==> src/rtl/uart_tx.sv <==
// uart_tx: 8N1 serial transmitter with a write buffer in front of the FSM.
// Define UART_TX_FIFO_EN for a FIFO_DEPTH-entry buffer; otherwise one holding register.
module uart_tx #(
  parameter int FIFO_DEPTH = 8
) (
  input  logic        clk,
  input  logic        rst,
  input  logic [15:0] baud_div,
  input  logic [7:0]  tx_data,
  input  logic        tx_wr,
  output logic        tx_full,
  output logic        tx_busy,
  output logic        tx_done,
  output logic        tx_ovf,
  output logic        TX
);

`ifdef UART_TX_FIFO_EN
  localparam int DEPTH = FIFO_DEPTH;
`else
  // holding register only: one entry whatever FIFO_DEPTH says
  localparam int DEPTH = 1 + 0 * FIFO_DEPTH;
`endif
  localparam int AW = (DEPTH > 1) ? $clog2(DEPTH) : 1;
  localparam int OW = $clog2(DEPTH + 1);

  typedef enum logic [1:0] {
    IDLE,
    START,
    DATA,
    STOP
  } state_t;

  state_t state_q, state_d;

  logic [15:0]   div_q, div_d;
  logic [15:0]   cnt_q, cnt_d;
  logic [2:0]    bit_q, bit_d;
  logic [7:0]    byte_q, byte_d;
  logic          tx_q, tx_d;
  logic          done_q, done_d;
  logic          ovf_q, ovf_d;

  logic [7:0]    mem_q [2**AW];
  logic [AW-1:0] wp_q, wp_d;
  logic [AW-1:0] rp_q, rp_d;
  logic [OW-1:0] occ_q, occ_d;

  logic          empty;
  logic          full;
  logic          pop;
  logic          wr_ok;
  logic          bit_end;
  logic [15:0]   div_eff;
  logic [7:0]    head;

  assign empty   = (occ_q == '0);
  assign full    = (occ_q == OW'(DEPTH));
  assign head    = mem_q[rp_q];
  assign bit_end = (cnt_q == div_q - 16'd1);
  assign div_eff = (baud_div < 16'd2) ? 16'd2 : baud_div;
  // a full buffer still takes a write in the cycle the FSM pops
  assign wr_ok   = tx_wr & ~rst & (~full | pop);

  assign tx_full = full;
  // done_q covers the final stop cycle, which the line shows one cycle late
  assign tx_busy = (state_q != IDLE) | ~empty | done_q;
  assign tx_done = done_q;
  assign tx_ovf  = ovf_q;
  assign TX      = tx_q;

  // buffer storage, no reset needed on data
  always_ff @(posedge clk) begin
    if (wr_ok) begin
      mem_q[wp_q] <= tx_data;
    end
  end

  // buffer pointers, occupancy and sticky overflow
  always_comb begin
    wp_d  = wp_q;
    rp_d  = rp_q;
    occ_d = occ_q;
    ovf_d = ovf_q | (tx_wr & full & ~pop);
    if (wr_ok) begin
      wp_d = (wp_q == AW'(DEPTH - 1)) ? '0 : wp_q + AW'(1);
    end
    if (pop) begin
      rp_d = (rp_q == AW'(DEPTH - 1)) ? '0 : rp_q + AW'(1);
    end
    unique case ({wr_ok, pop})
      2'b10:   occ_d = occ_q + OW'(1);
      2'b01:   occ_d = occ_q - OW'(1);
      default: occ_d = occ_q;
    endcase
  end

  // FSM state register
  always_ff @(posedge clk) begin
    if (rst) begin
      state_q <= IDLE;
    end else begin
      state_q <= state_d;
    end
  end

  // next state and bit/baud counters
  always_comb begin
    state_d = state_q;
    cnt_d   = cnt_q + 16'd1;
    bit_d   = bit_q;
    div_d   = div_q;
    byte_d  = byte_q;
    unique case (state_q)
      IDLE: begin
        cnt_d = '0;
        if (!empty) begin
          state_d = START;
          div_d   = div_eff;
          byte_d  = head;
        end
      end
      START: begin
        if (bit_end) begin
          cnt_d   = '0;
          bit_d   = '0;
          state_d = DATA;
        end
      end
      DATA: begin
        if (bit_end) begin
          cnt_d = '0;
          if (bit_q == 3'd7) begin
            state_d = STOP;
          end else begin
            bit_d = bit_q + 3'd1;
          end
        end
      end
      STOP: begin
        if (bit_end) begin
          cnt_d = '0;
          if (!empty) begin
            state_d = START;
            div_d   = div_eff;
            byte_d  = head;
          end else begin
            state_d = IDLE;
          end
        end
      end
      default: state_d = IDLE;
    endcase
  end

  // FSM outputs: line level, end-of-stop pulse, buffer pop
  always_comb begin
    tx_d   = 1'b1;
    done_d = 1'b0;
    pop    = 1'b0;
    unique case (state_q)
      IDLE: begin
        pop = ~empty;
      end
      START: begin
        tx_d = 1'b0;
      end
      DATA: begin
        tx_d = byte_q[bit_q];
      end
      STOP: begin
        done_d = bit_end;
        pop    = bit_end & ~empty;
      end
      default: tx_d = 1'b1;
    endcase
  end

  // datapath registers; line and done are registered so they stay aligned
  always_ff @(posedge clk) begin
    if (rst) begin
      div_q  <= '0;
      cnt_q  <= '0;
      bit_q  <= '0;
      byte_q <= '0;
      tx_q   <= 1'b1;
      done_q <= 1'b0;
      ovf_q  <= 1'b0;
      wp_q   <= '0;
      rp_q   <= '0;
      occ_q  <= '0;
    end else begin
      div_q  <= div_d;
      cnt_q  <= cnt_d;
      bit_q  <= bit_d;
      byte_q <= byte_d;
      tx_q   <= tx_d;
      done_q <= done_d;
      ovf_q  <= ovf_d;
      wp_q   <= wp_d;
      rp_q   <= rp_d;
      occ_q  <= occ_d;
    end
  end

endmodule

==> config.mk <==
export PLATFORM = asap7
export DESIGN_NAME = uart_tx
export DESIGN_NICKNAME = d
export VERILOG_FILES = /design/src/rtl/uart_tx.sv
export SDC_FILE = /design/constraint.sdc
export NUM_CORES = 1
export LEC_CHECK = 0
export ABC_CLOCK_PERIOD_IN_PS = 250
export BUFFER_PORTS_ARGS = -buffer_cell BUFx2_ASAP7_75t_R
export CORE_MARGIN = 2
export CORE_UTILIZATION = 35
export CORNER = BC
export CTS_CLUSTER_SIZE = 28
export DETAILED_ROUTE_END_ITERATION = 8
export SYNTH_ARGS = -nofsm -noshare
export SYNTH_HDL_FRONTEND = slang
export SYNTH_SLANG_ARGS = --single-unit
==> constraint.sdc <==
# times in ps, capacitances in fF
create_clock -name clk -period 250 [get_ports clk]
set_input_delay 0 -clock clk [delete_from_list [all_inputs] [get_ports clk]]
set_output_delay 0 -clock clk [all_outputs]
set_load 5 [all_outputs]
# After elaboration in Yosys (flattened, before gate mapping)
# Memory sizes are Yosys's and may differ from the RTL's. A register that Yosys moved wholly into a read port is not among the register bits.
# Cells that the tools add are included.
# word_totals
register_bits,51
ramBits,16
inputBits,27
word_cells,88
memories,1
# mem_list
memory,depth,word_bits,rd,rd_ports_with_merged_regs,wr,line_no,source
mem_q,2,8,1,1,1,44,logic [7:0] mem_q [2**AW];
# op_classes
n_addsub,7
n_lt_le_gt_ge,2
eq_ne,13
mux,31
bitwise_logic,13
n_reduce_logical,10
# op_table
cell,count
$mux 16,4
$pmux 16 s2,2
$add 16x1->16 const B,1
$eq 16x16->1,1
$lt 16x2->1 const B,1
$mux 8,2
$pmux 8 s2,1
$sub 16x1->16 const B,1
$ne 2x2->1 const B,6
$mux 2,5
$mux 3,3
$mux 1,8
$pmux 2 s4,1
$reduce_bool 2->1,4
$eq 2x2->1 const B,3
$pmux 1 s2,3
$pmux 3 s2,1
$and 1x1->1,5
$reduce_and 5->1,1
$eq 2x1->1 const B,2
$lt 3x4->1 const B,1
$not 1->1,4
$or 1x1->1,4
$reduce_and 4->1,1
9 further kinds,11

# Longest topological paths before layout
# Gate-level depths: netlist of the first run.
# depth
ltp_word,8
mapped_depth,10
ltp_nobuf,7

# Worst setup path before layout of the first run
# OpenSTA, ideal clock, no wires.
# synth_timing
path_type,reg2reg
start,register div_q[0]
end,memory mem_q[0][0]
t_arrival_ps,265.0
required_ps,234.9
slack_ps,-30.1
stages_incl_launch_ff,11
path_buffers,3
cell_sequence,DFFHQNx1 -> AND4x2 -> BUFx6f -> AND4x1 -> XNOR2x2 -> AND3x1 -> AND4x2 -> BUFx6f -> BUFx6f -> AO211x2 -> OA21x2
# synth_between
elab_chain_cells,8
# synth_rtl
item,line_no,source
start: declaration,36,"logic [15:0] div_q, div_d;"
start signal: assignment,193,div_q <= div_d;
$sub 16x1->16,60,assign bit_end = (cnt_q == div_q - 16'd1);
$eq 16x16->1,60,
$and 1x1->1,173,pop = bit_end & ~empty;
$pmux 1 s2,161,unique case (state_q)
$or 1x1->1,63,assign wr_ok = tx_wr & ~rst & (~full | pop);
$and 1x1->1,63,
$mux 1,74,if (wr_ok) begin
$mux 1 (not written as such),75,mem_q[wp_q] <= tx_data;
end: declaration,44,
# Every way passes these cells.

# Final worst setup path of the first run
# layout_timing
start,register div_q[4]
end,register cnt_q[1]
# layout_between
elab_chain_cells,4
# layout_rtl
item,line_no,source
$sub 16x1->16,60,
$eq 16x16->1,60,
$mux 16,"124, 131, 141",
$pmux 16 s2,114,unique case (state_q)
end signal: assignment,194,cnt_q <= cnt_d;
end: declaration,37,"logic [15:0] cnt_q, cnt_d;"
# Every way passes these cells.
# A chain may end at the register's enable or synchronous reset.

==> impl_metrics.ini, run 1 <==
[outcome]
status = finished, violations left
violations = negative setup slack

[die]
die_w_um = 16.1
dieArea_um2 = 260
ios = 32
core_area_um2 = 143
num_rows = 44
start_util_pct = 36.0
die_y_um = 16.1

[place]
gp_congestion = 0.560
hpwl_um = 869
dp_worst_setup_slack_ps = -18.5
port_buffers = 31

[detailed_routing]
drt_wl_total_um = 1250
antenna_left = 0
drc_errors = 0
first_pass_iters = 5
routed_via_density = 6.66
routedWlPerCell_um = 1.91
vias = 4342
drt_iter0_drc = 163

[run]
max_cap_viol_count = 0

[timing]
rsz0062_at_grt = yes
finalMaxSlewViolations = 0
worstMarginPinSlew_ps = 79.2
clock_skew_ps = 3.17
finalCriticalPeriod_ps = 272
fmax_ghz = 3.68
period_share_pct = 109
finalHoldViolCount = 0
setup_ws_ps = -21.7
setup_violations = 55
max_slew_margin_pct = 75.2

[clock_network]
cts_tree = done
worstSkewPairLatency_ps = 47
cts.root.buffer_cell = BUFx4
cts_buffers = 9
cts_sinks = 57
cts_buffer_depth = 2
htree_levels = 3
clkTransAtPathRegs_ps = 15

[layout]
nFillCells = 697
seq_area_um2 = 16.6
multi_input_area_um2 = 30.7
n_antenna_cell = 0
final_util_pct = 48.1
area_growth_pct = 33.6
layout_common_cells = 112 x BUFx2, 61 x BUFx3, 57 x DFFHQNx1, 54 x INVx1, 29 x OA211x2
layout-drive-gt1-share_pct = 54.3
final_common_cell = BUFx2
fin_nets = 586

[setup_path]
slowest_stage = DFFHQNx1
path_class = register to register
cp-endpoint = cnt_q[1]
end_kind = register
cp-start-kind = register
r2r_slack_ps = -22
crit_top_cell = BUFx6f
startpoint = div_q[4]
max_stage_delay_ps = 45
cp.required_ps = 293
crit_arrival_ps = 315
reg2regPathDepth = 9
r2r_start = div_q[4]
worstPathMaxFanout = 8
cp_cell_sequence = AND4x1, AND3x1, XOR2x2, AND5x1, AND4x2, BUFx6f, AOI211x1, BUFx6f, AND2x4
r2r_end = cnt_q[1]

[yosys]
syn_avg_cell_area_um2 = 0.131
synth_nets = 421
synth_compound_area_share_pct = 26.7
synth-simple-area-share_pct = 22.2
ys_seq_area_share_pct = 32.2
synth-xor-area-share_pct = 9.65
synth_area_um2 = 51.5
syn_inst = 394
synth_adder_area_share_pct = 0
ys_ff_latch = 57
yosysUniqueCellTypes = 33
synth_comb_area_leader = compound AO/OA/AOI/OAI gates
synthesis.yosys.warnings = 2

[global_routing]
grt_pass1_vias = 4077
grt-ovfl-total = 0
grt_pass1_wl_um = 1980
grt_max_degree = 28
grtUsageTotal_pct = 5.87

[power_and_ir_drop]
leakagePower_nw = 45.1
ir_worst_vdd_mv = 4.02
p_per_area_mw_per_mm2 = 14600

[min_path]
hold_class = primary input to register
[how the worst min path moves through the flow]
stage                             end  cells past startpoint          from
after floorplan           mem_q[0][0]                      1    tx_data[0]
after global placement    mem_q[0][2]                      2    tx_data[2]
after detailed placement  mem_q[0][4]                      2    tx_data[4]
after CTS                   div_q[10]                      4  baud_div[10]
after global routing      mem_q[0][4]                      5    tx_data[4]
final                     mem_q[0][4]                      5    tx_data[4]
[area by class of cell]
type | count | share of cell area [%]
sequential | 57 | 24.1
multi-input combinational | 256 | 44.6
timing repair buffer | 181 | 21.3
inverter | 54 | 3.43
tap | 88 | 3.73
clock inverter | 3 | 0.318
clock buffer | 13 | 2.52
[flip-flops by register name, indices dropped and copies added (netlist names)]
register,cells
cnt_q,16
div_q,16
byte_q,8
mem_q,8
bit_q,3
state_q,2
TX,1
tx_done,1
tx_full,1
tx_ovf,1
[routing by layer]
layer	vias to the layer above	global-route usage (%)	wire length (µm)
M7	-	0.196	4
M6	4	0	0
M5	4	2.32	46
M4	41	1.84	114
M3	268	12.0	620
M2	2273	12.1	462
M1	1752	-	-
[critical path, delay by kind of cell (launching register included)]
family / cells / cell delay, ps
and+or+nand+nor: 5 / 134
buffers and inverters: 2 / 38
xor gates and xnor gates: 1 / 26
DFF: 1 / 45
AOI/OAI and AO/OA: 1 / 19
[cells by family (layout without fill, tap and decap cells)]
family	after synthesis	count (layout)
buf+inv	81	251
xor+xnor	31	31
compound gates	104	104
flops	57	57
simple gates	121	121
[where the power goes]
part           switching (mW)  total [mW]  leakage, nW  internal (mW)
registers              0.0118       0.382         9.14          0.370
clock network           0.137       0.318         1.60          0.181
logic                   0.126       0.306         34.4          0.180
total                   0.274        1.01         45.1          0.732
[through the flow]
stage | TNS, ps | hold slack, ps | cell area [µm²] | power [mW] | instances
global route | -1145 | 0.0385 | 68.9 | 1.03 | 652
floorplan | -888 | 5.57 | 52.0 | 0.597 | 394
finish | -943 | 2.35 | 68.9 | 1.01 | 652
detailed placement | -831 | 17.2 | 60.3 | 0.666 | 550
CTS | -782 | 0.0159 | 68.4 | 1.00 | 647
global placement | -759 | 17.1 | 60.3 | 0.664 | 550
[repair_timing]
action | 4_1_cts | 5_1_grt
setup buffers | 3 | 1
pin swaps | 21 | 10
setup endpoints to repair | 54 | 55
hold endpoints to repair | 32 | 4
hold buffers | 76 | 4
gates resized for setup | 7 | 1
gates cloned | 2 | 0
[cells in the mapped netlist]
master     n  area, µm²
OA21x2    11       1.12
AND5x1     5      0.583
NOR3x1     2      0.321
AND2x2    14       1.22
AO31x2     1      0.233
AOI22x1    1      0.146
NOR2x1    14       1.22
NAND3x1    1      0.160
OR5x1      4      0.467
BUFx2     21       1.53
INVx1     54       2.36
AO21x1    11      0.962
AND3x1    25       2.19
NAND2x1   15       1.31
AOI211x1   2      0.350
OAI21x1    7      0.816
BUFx3      1     0.0875
BUFx6f     5      0.729
XNOR2x2   16       2.57
OA211x2   29       3.38
AOI221x1   1      0.204
AND4x2     3      0.350
AOI21x1    3      0.350
AO211x2    9       2.10
AND4x1    12       1.22
XOR2x2    15       2.41
OR2x2      7      0.612
AO32x1     4      0.467
OR4x1      9      0.919
OR3x1     10      0.875
AO221x1   24       3.50
DFFHQNx1  57       16.6
OA22x2     1      0.146
No activity file was read; power rests on OpenSTA's default activity.
==> run 2: changes to the inputs <==
Settings changed: CORE_ASPECT_RATIO set to 0.8, HOLD_SLACK_MARGIN set to 8.0.
==> run 2 against run 1 <==
The flow still finishes with violations (negative setup slack). Final area rose by 0.15%. Count of clock-buffer cells in the layout rose by 1. Clock power rose by 12%. Cell count fell by 0.77%. Hold slack improved by 7.3 ps. Via count rose by 0.25%. Fmax rose by 0.70%. Critical path type unchanged. Critical endpoint is now div_q[12]. Highest routed layer is now M5.
==> impl_metrics.ini, run 2 (same netlist as run 1, synthesis figures left out) <==
[outcome]
status = finished, violations left
violations = negative setup slack

[timing]
max_slew_margin_pct = 76.4
finalCriticalPeriod_ps = 270
fmax_ghz = 3.71
clock_skew_ps = 2.94
rsz0062_at_grt = yes
finalMaxSlewViolations = 0
period_share_pct = 108
setup_ws_ps = -19.8
worstMarginPinSlew_ps = 75.6
finalHoldViolCount = 0
setup_violations = 55

[clock_network]
cts_tree = done
cts_sinks = 57
cts_buffers = 9
htree_levels = 3
clkTransAtPathRegs_ps = 16
cts_buffer_depth = 2
cts.root.buffer_cell = BUFx4
worstSkewPairLatency_ps = 46

[power_and_ir_drop]
internal_power_mw = 0.766
ir_worst_vdd_mv = 5.16
comb_power_share_pct = 29.4
pwr-share-seq_pct = 36.5
power.net_switching_mw = 0.279
p_per_area_mw_per_mm2 = 15200
p_clk_share_pct = 34.1
sw_frac_of_total_pct = 26.7
leakagePower_nw = 45.3
p_total_mw = 1.05

[die]
num_rows = 39
core_area_um2 = 142
start_util_pct = 36.3
die_w_um = 17.6
ios = 32
dieArea_um2 = 261
die_y_um = 14.9

[setup_path]
cp-start-kind = register
crit_arrival_ps = 308
crit_top_cell = AND4x2
end_kind = register
crit_buf_inv = 1
r2r_slack_ps = -20
cp_top_family = simple AND/OR/NAND/NOR gates
path_class = register to register
worstPathMaxFanout = 9
cp.required_ps = 289
slowest_stage = DFFHQNx1
cp_cell_sequence = AND4x2, AND3x1, XOR2x2, AND5x1, AND4x2, BUFx3, AO221x1, OA211x2
max_stage_delay_ps = 40

[place]
hpwl_um = 843
gp_congestion = 0.542
place_area_um2 = 60.0
dp_worst_setup_slack_ps = -20.6
placedCellCount = 539
port_buffers = 31

[global_routing]
grt_pass1_vias = 3917
grt-ovfl-total = 0
grt_pass1_wl_um = 1910
grtUsageTotal_pct = 5.55
grt_max_degree = 29

[min_path]
hold_class = primary input to register

[layout]
nFillCells = 689
n_antenna_cell = 0
layout_common_cells = 120 x BUFx2, 58 x BUFx3, 56 x DFFHQNx1, 54 x INVx1, 29 x OA211x2
layout-drive-gt1-share_pct = 54.8
postLayoutCellArea_um2 = 69.0
area_growth_pct = 33.8
final_util_pct = 48.5
top_regs = cnt_q: 16 flops, div_q: 16 flops
final_common_cell = BUFx2
fin_nets = 591
final_cells = 647

[detailed_routing]
vias = 4353
drt_wl_total_um = 1200
drt_iter0_drc = 122
first_pass_iters = 4
drc_errors = 0
routedWlPerCell_um = 1.86
antenna_left = 0
routed_via_density = 6.73

[run]
max_cap_viol_count = 0
run 2: cell count changes in the layout (fill, tap and decap cells not counted), sizes merged:
cell  before  now
INV       57   56
BUF      194  200
run 2: what timing repair did:
item                                   4_1_cts  5_1_grt
setup endpoints to repair                   55       55
gates resized for setup                      3        2
hold buffers                                89        0
pin swaps                                    3        9
setup buffers                                0        2
cloned                                       1        0
endpoints found under the hold margin       40        0
run 2: area by class of cell:
cell class	count	area, µm²	share of cell area, %
multi-input combinational	256	30.5	44.3
sequential	57	16.6	24.1
timing repair buffer	186	15.0	21.7
inverter	54	2.36	3.42
tap	78	2.27	3.30
clock buffer	14	2.06	2.98
clock inverter	2	0.146	0.211
run 2: per-stage QoR:
stage | hold WS, ps | TNS (ps)
after floorplan | 5.57 | -888
after global routing | 8.02 | -958
after CTS | 8.40 | -631
after global placement | 17.1 | -714
final | 9.64 | -757
after detailed placement | 17.2 | -780
run 2: power by group through the flow:
stage,Clock (mW),Sequential (mW),Combinational [mW]
2_1_floorplan,0,0.394,0.202
3_3_place_gp,0,0.393,0.269
3_5_place_dp,0,0.393,0.270
4_1_cts,0.358,0.382,0.303
5_1_grt,0.369,0.383,0.320
6_report,0.356,0.382,0.308
run 2: final timing paths:
path,from,to,depth (start not counted)
setup / recovery,div_q[2],div_q[12],8
hold / removal,baud_div[14],div_q[14],5
setup reg to reg,div_q[2],div_q[12],8
hold reg to reg,tx_ovf,tx_ovf,2
run 2: worst min-delay path, stage by stage:
cell	delay, ps
BUFx2	10
BUFx2	12
BUFx2	13
BUFx2	12
OA211x2	21
run 2: layer usage:
| metal | part of all wire [%] | vias up | routed length [µm] | global-route usage [%] |
|---|---|---|---|---|
| M1 | - | 1762 | - | - |
| M2 | 44 | 2275 | 533 | 14.2 |
| M3 | 42 | 280 | 508 | 9.42 |
| M4 | 11 | 36 | 134 | 2.21 |
| M5 | 2.3 | 0 | 28 | 1.51 |
| M6 | 0 | 0 | 0 | 0 |
| M7 | 0 | - | 0 | 0 |
==> run 3: changes to the inputs <==
Settings changed: CORE_UTILIZATION 35 to 25.
==> run 3 against run 2 <==
The flow still finishes with violations (negative setup slack). First-iteration DRC count grew 47%. Flip-flop and latch count is the same. Register-to-register slack is essentially flat.
==> impl_metrics.ini, run 3 (same netlist as run 1, synthesis figures left out) <==
[outcome]
status = finished, violations left
violations = negative setup slack

[power_and_ir_drop]
p_total_mw = 1.02
sw_frac_of_total_pct = 27.7
comb_power_share_pct = 30.2
p_clk_share_pct = 32.2
internal_power_mw = 0.734
p_per_area_mw_per_mm2 = 14800
pwr-share-seq_pct = 37.6
power.net_switching_mw = 0.281
leakagePower_nw = 44.4
ir_worst_vdd_mv = 4.17

[setup_path]
path_class = register to register
startpoint = div_q[1]
r2r_slack_ps = -18
end_kind = register
r2r_end = state_q[1]
cp-start-kind = register
cp.required_ps = 288
worstPathMaxFanout = 15
cp-endpoint = state_q[1]
reg2regPathDepth = 9
r2r_start = div_q[1]
crit_arrival_ps = 306

[detailed_routing]
drt_wl_total_um = 1260
routed_via_density = 6.68
vias = 4365
antenna_left = 0
drt_iter0_drc = 179
first_pass_iters = 5
drc_errors = 0
routedWlPerCell_um = 1.93

[timing]
setup_violations = 55
finalCriticalPeriod_ps = 268
hold_ws_ps = 10.7
fmax_ghz = 3.73
max_slew_margin_pct = 75.7
setup_ws_ps = -18.4
finalHoldViolCount = 0
rsz0062_at_grt = yes
period_share_pct = 107
clock_skew_ps = 3.18
setup_tns_ps = -691
worstMarginPinSlew_ps = 77.9
finalMaxSlewViolations = 0

[die]
die_w_um = 20.1
num_rows = 46
core_area_um2 = 199
start_util_pct = 26.0
dieArea_um2 = 338
die_y_um = 16.8
ios = 32

[clock_network]
cts.root.buffer_cell = BUFx4
worstSkewPairLatency_ps = 46
htree_levels = 3
cts_tree = done
cts_buffer_depth = 2
cts_sinks = 57
clkTransAtPathRegs_ps = 17
cts_buffers = 9

[layout]
nFillCells = 906
area_growth_pct = 33.1
final_util_pct = 34.5
top_regs = cnt_q: 16 flops, div_q: 16 flops
final_cells = 653
fin_nets = 583
final_common_cell = BUFx2
layout_common_cells = 120 x BUFx2, 57 x DFFHQNx1, 54 x INVx1, 50 x BUFx3, 29 x OA211x2
layout-drive-gt1-share_pct = 54.2
postLayoutCellArea_um2 = 68.6
n_antenna_cell = 0

[place]
dp_worst_setup_slack_ps = -19.5
gp_congestion = 0.537
placedCellCount = 547
hpwl_um = 894
port_buffers = 31
place_area_um2 = 60.0

[min_path]
hold_start = baud_div[15]
hold_class = primary input to register

[global_routing]
grt_max_degree = 29
grt_pass1_wl_um = 1990
grt-ovfl-total = 0
grt_pass1_vias = 4077
grtUsageTotal_pct = 4.50

[run]
max_cap_viol_count = 0
run 3: changes by cell type in the layout (fill, tap and decap cells not counted):
cell	before	now
BUFx3	58	50
INVx3	2	3
AND4x2	4	5
DFFHQNx2	1	0
BUFx12	2	1
AND4x1	11	10
BUFx4f	3	1
DFFHQNx1	56	57
BUFx6f	7	9
run 3: routing by layer:
layer  GRT usage (%)  up-vias  share of wire (%)  routed length [µm]
M2              11.0     2367                 44                 558
M5              1.10        0                1.8                  23
M3              8.08      235                 44                 558
M4              1.71       17                9.5                 120
M7                 0        -                  0                   0
M1                 -     1746                  -                   -
M6                 0        0                  0                   0
run 3: critical path, stage by stage, from the launching register on:
cell and delay, ps:
DFFHQNx1 42, AND4x2 36, BUFx3 17, AND4x1 21, XNOR2x2 23, AND3x1 17
AND4x2 37, BUFx6f 21, AND5x1 30, AO21x1 12
run 3: power by group through the flow:
stage / Clock [mW] / Sequential (mW) / Combinational (mW)
6_report: 0.327 / 0.382 / 0.307
5_1_grt: 0.340 / 0.383 / 0.319
4_1_cts: 0.329 / 0.382 / 0.304
3_5_place_dp: 0 / 0.393 / 0.270
3_3_place_gp: 0 / 0.393 / 0.268
2_1_floorplan: 0 / 0.394 / 0.202
run 3: what timing repair did:
action	CTS	global route
gates resized for setup	4	0
setup buffers	1	0
pin swaps	10	22
hold buffers	88	0
gates cloned	1	0
endpoints found under the hold margin	39	0
endpoints found under the setup margin	55	55
run 3: final cells by class:
| class | count | area [µm²] | area share, % |
|---|---|---|---|
| clock buffers | 13 | 1.78 | 2.59 |
| clock inverters | 3 | 0.219 | 0.319 |
| inverters | 54 | 2.36 | 3.44 |
| multi-input cells | 256 | 30.6 | 44.6 |
| flip-flops and latches | 57 | 16.6 | 24.2 |
| well taps | 92 | 2.68 | 3.91 |
| repair buffers | 178 | 14.4 | 20.9 |
run 3: how the worst min path moves through the flow:
stage | depth (start not counted) | slack (ps) | to
2_1_floorplan | 1 | 6 | mem_q[0][0]
3_3_place_gp | 2 | 17 | mem_q[0][4]
3_5_place_dp | 2 | 17 | mem_q[0][3]
4_1_cts | 5 | 9 | div_q[14]
5_1_grt | 5 | 9 | div_q[15]
6_report | 5 | 11 | div_q[15]
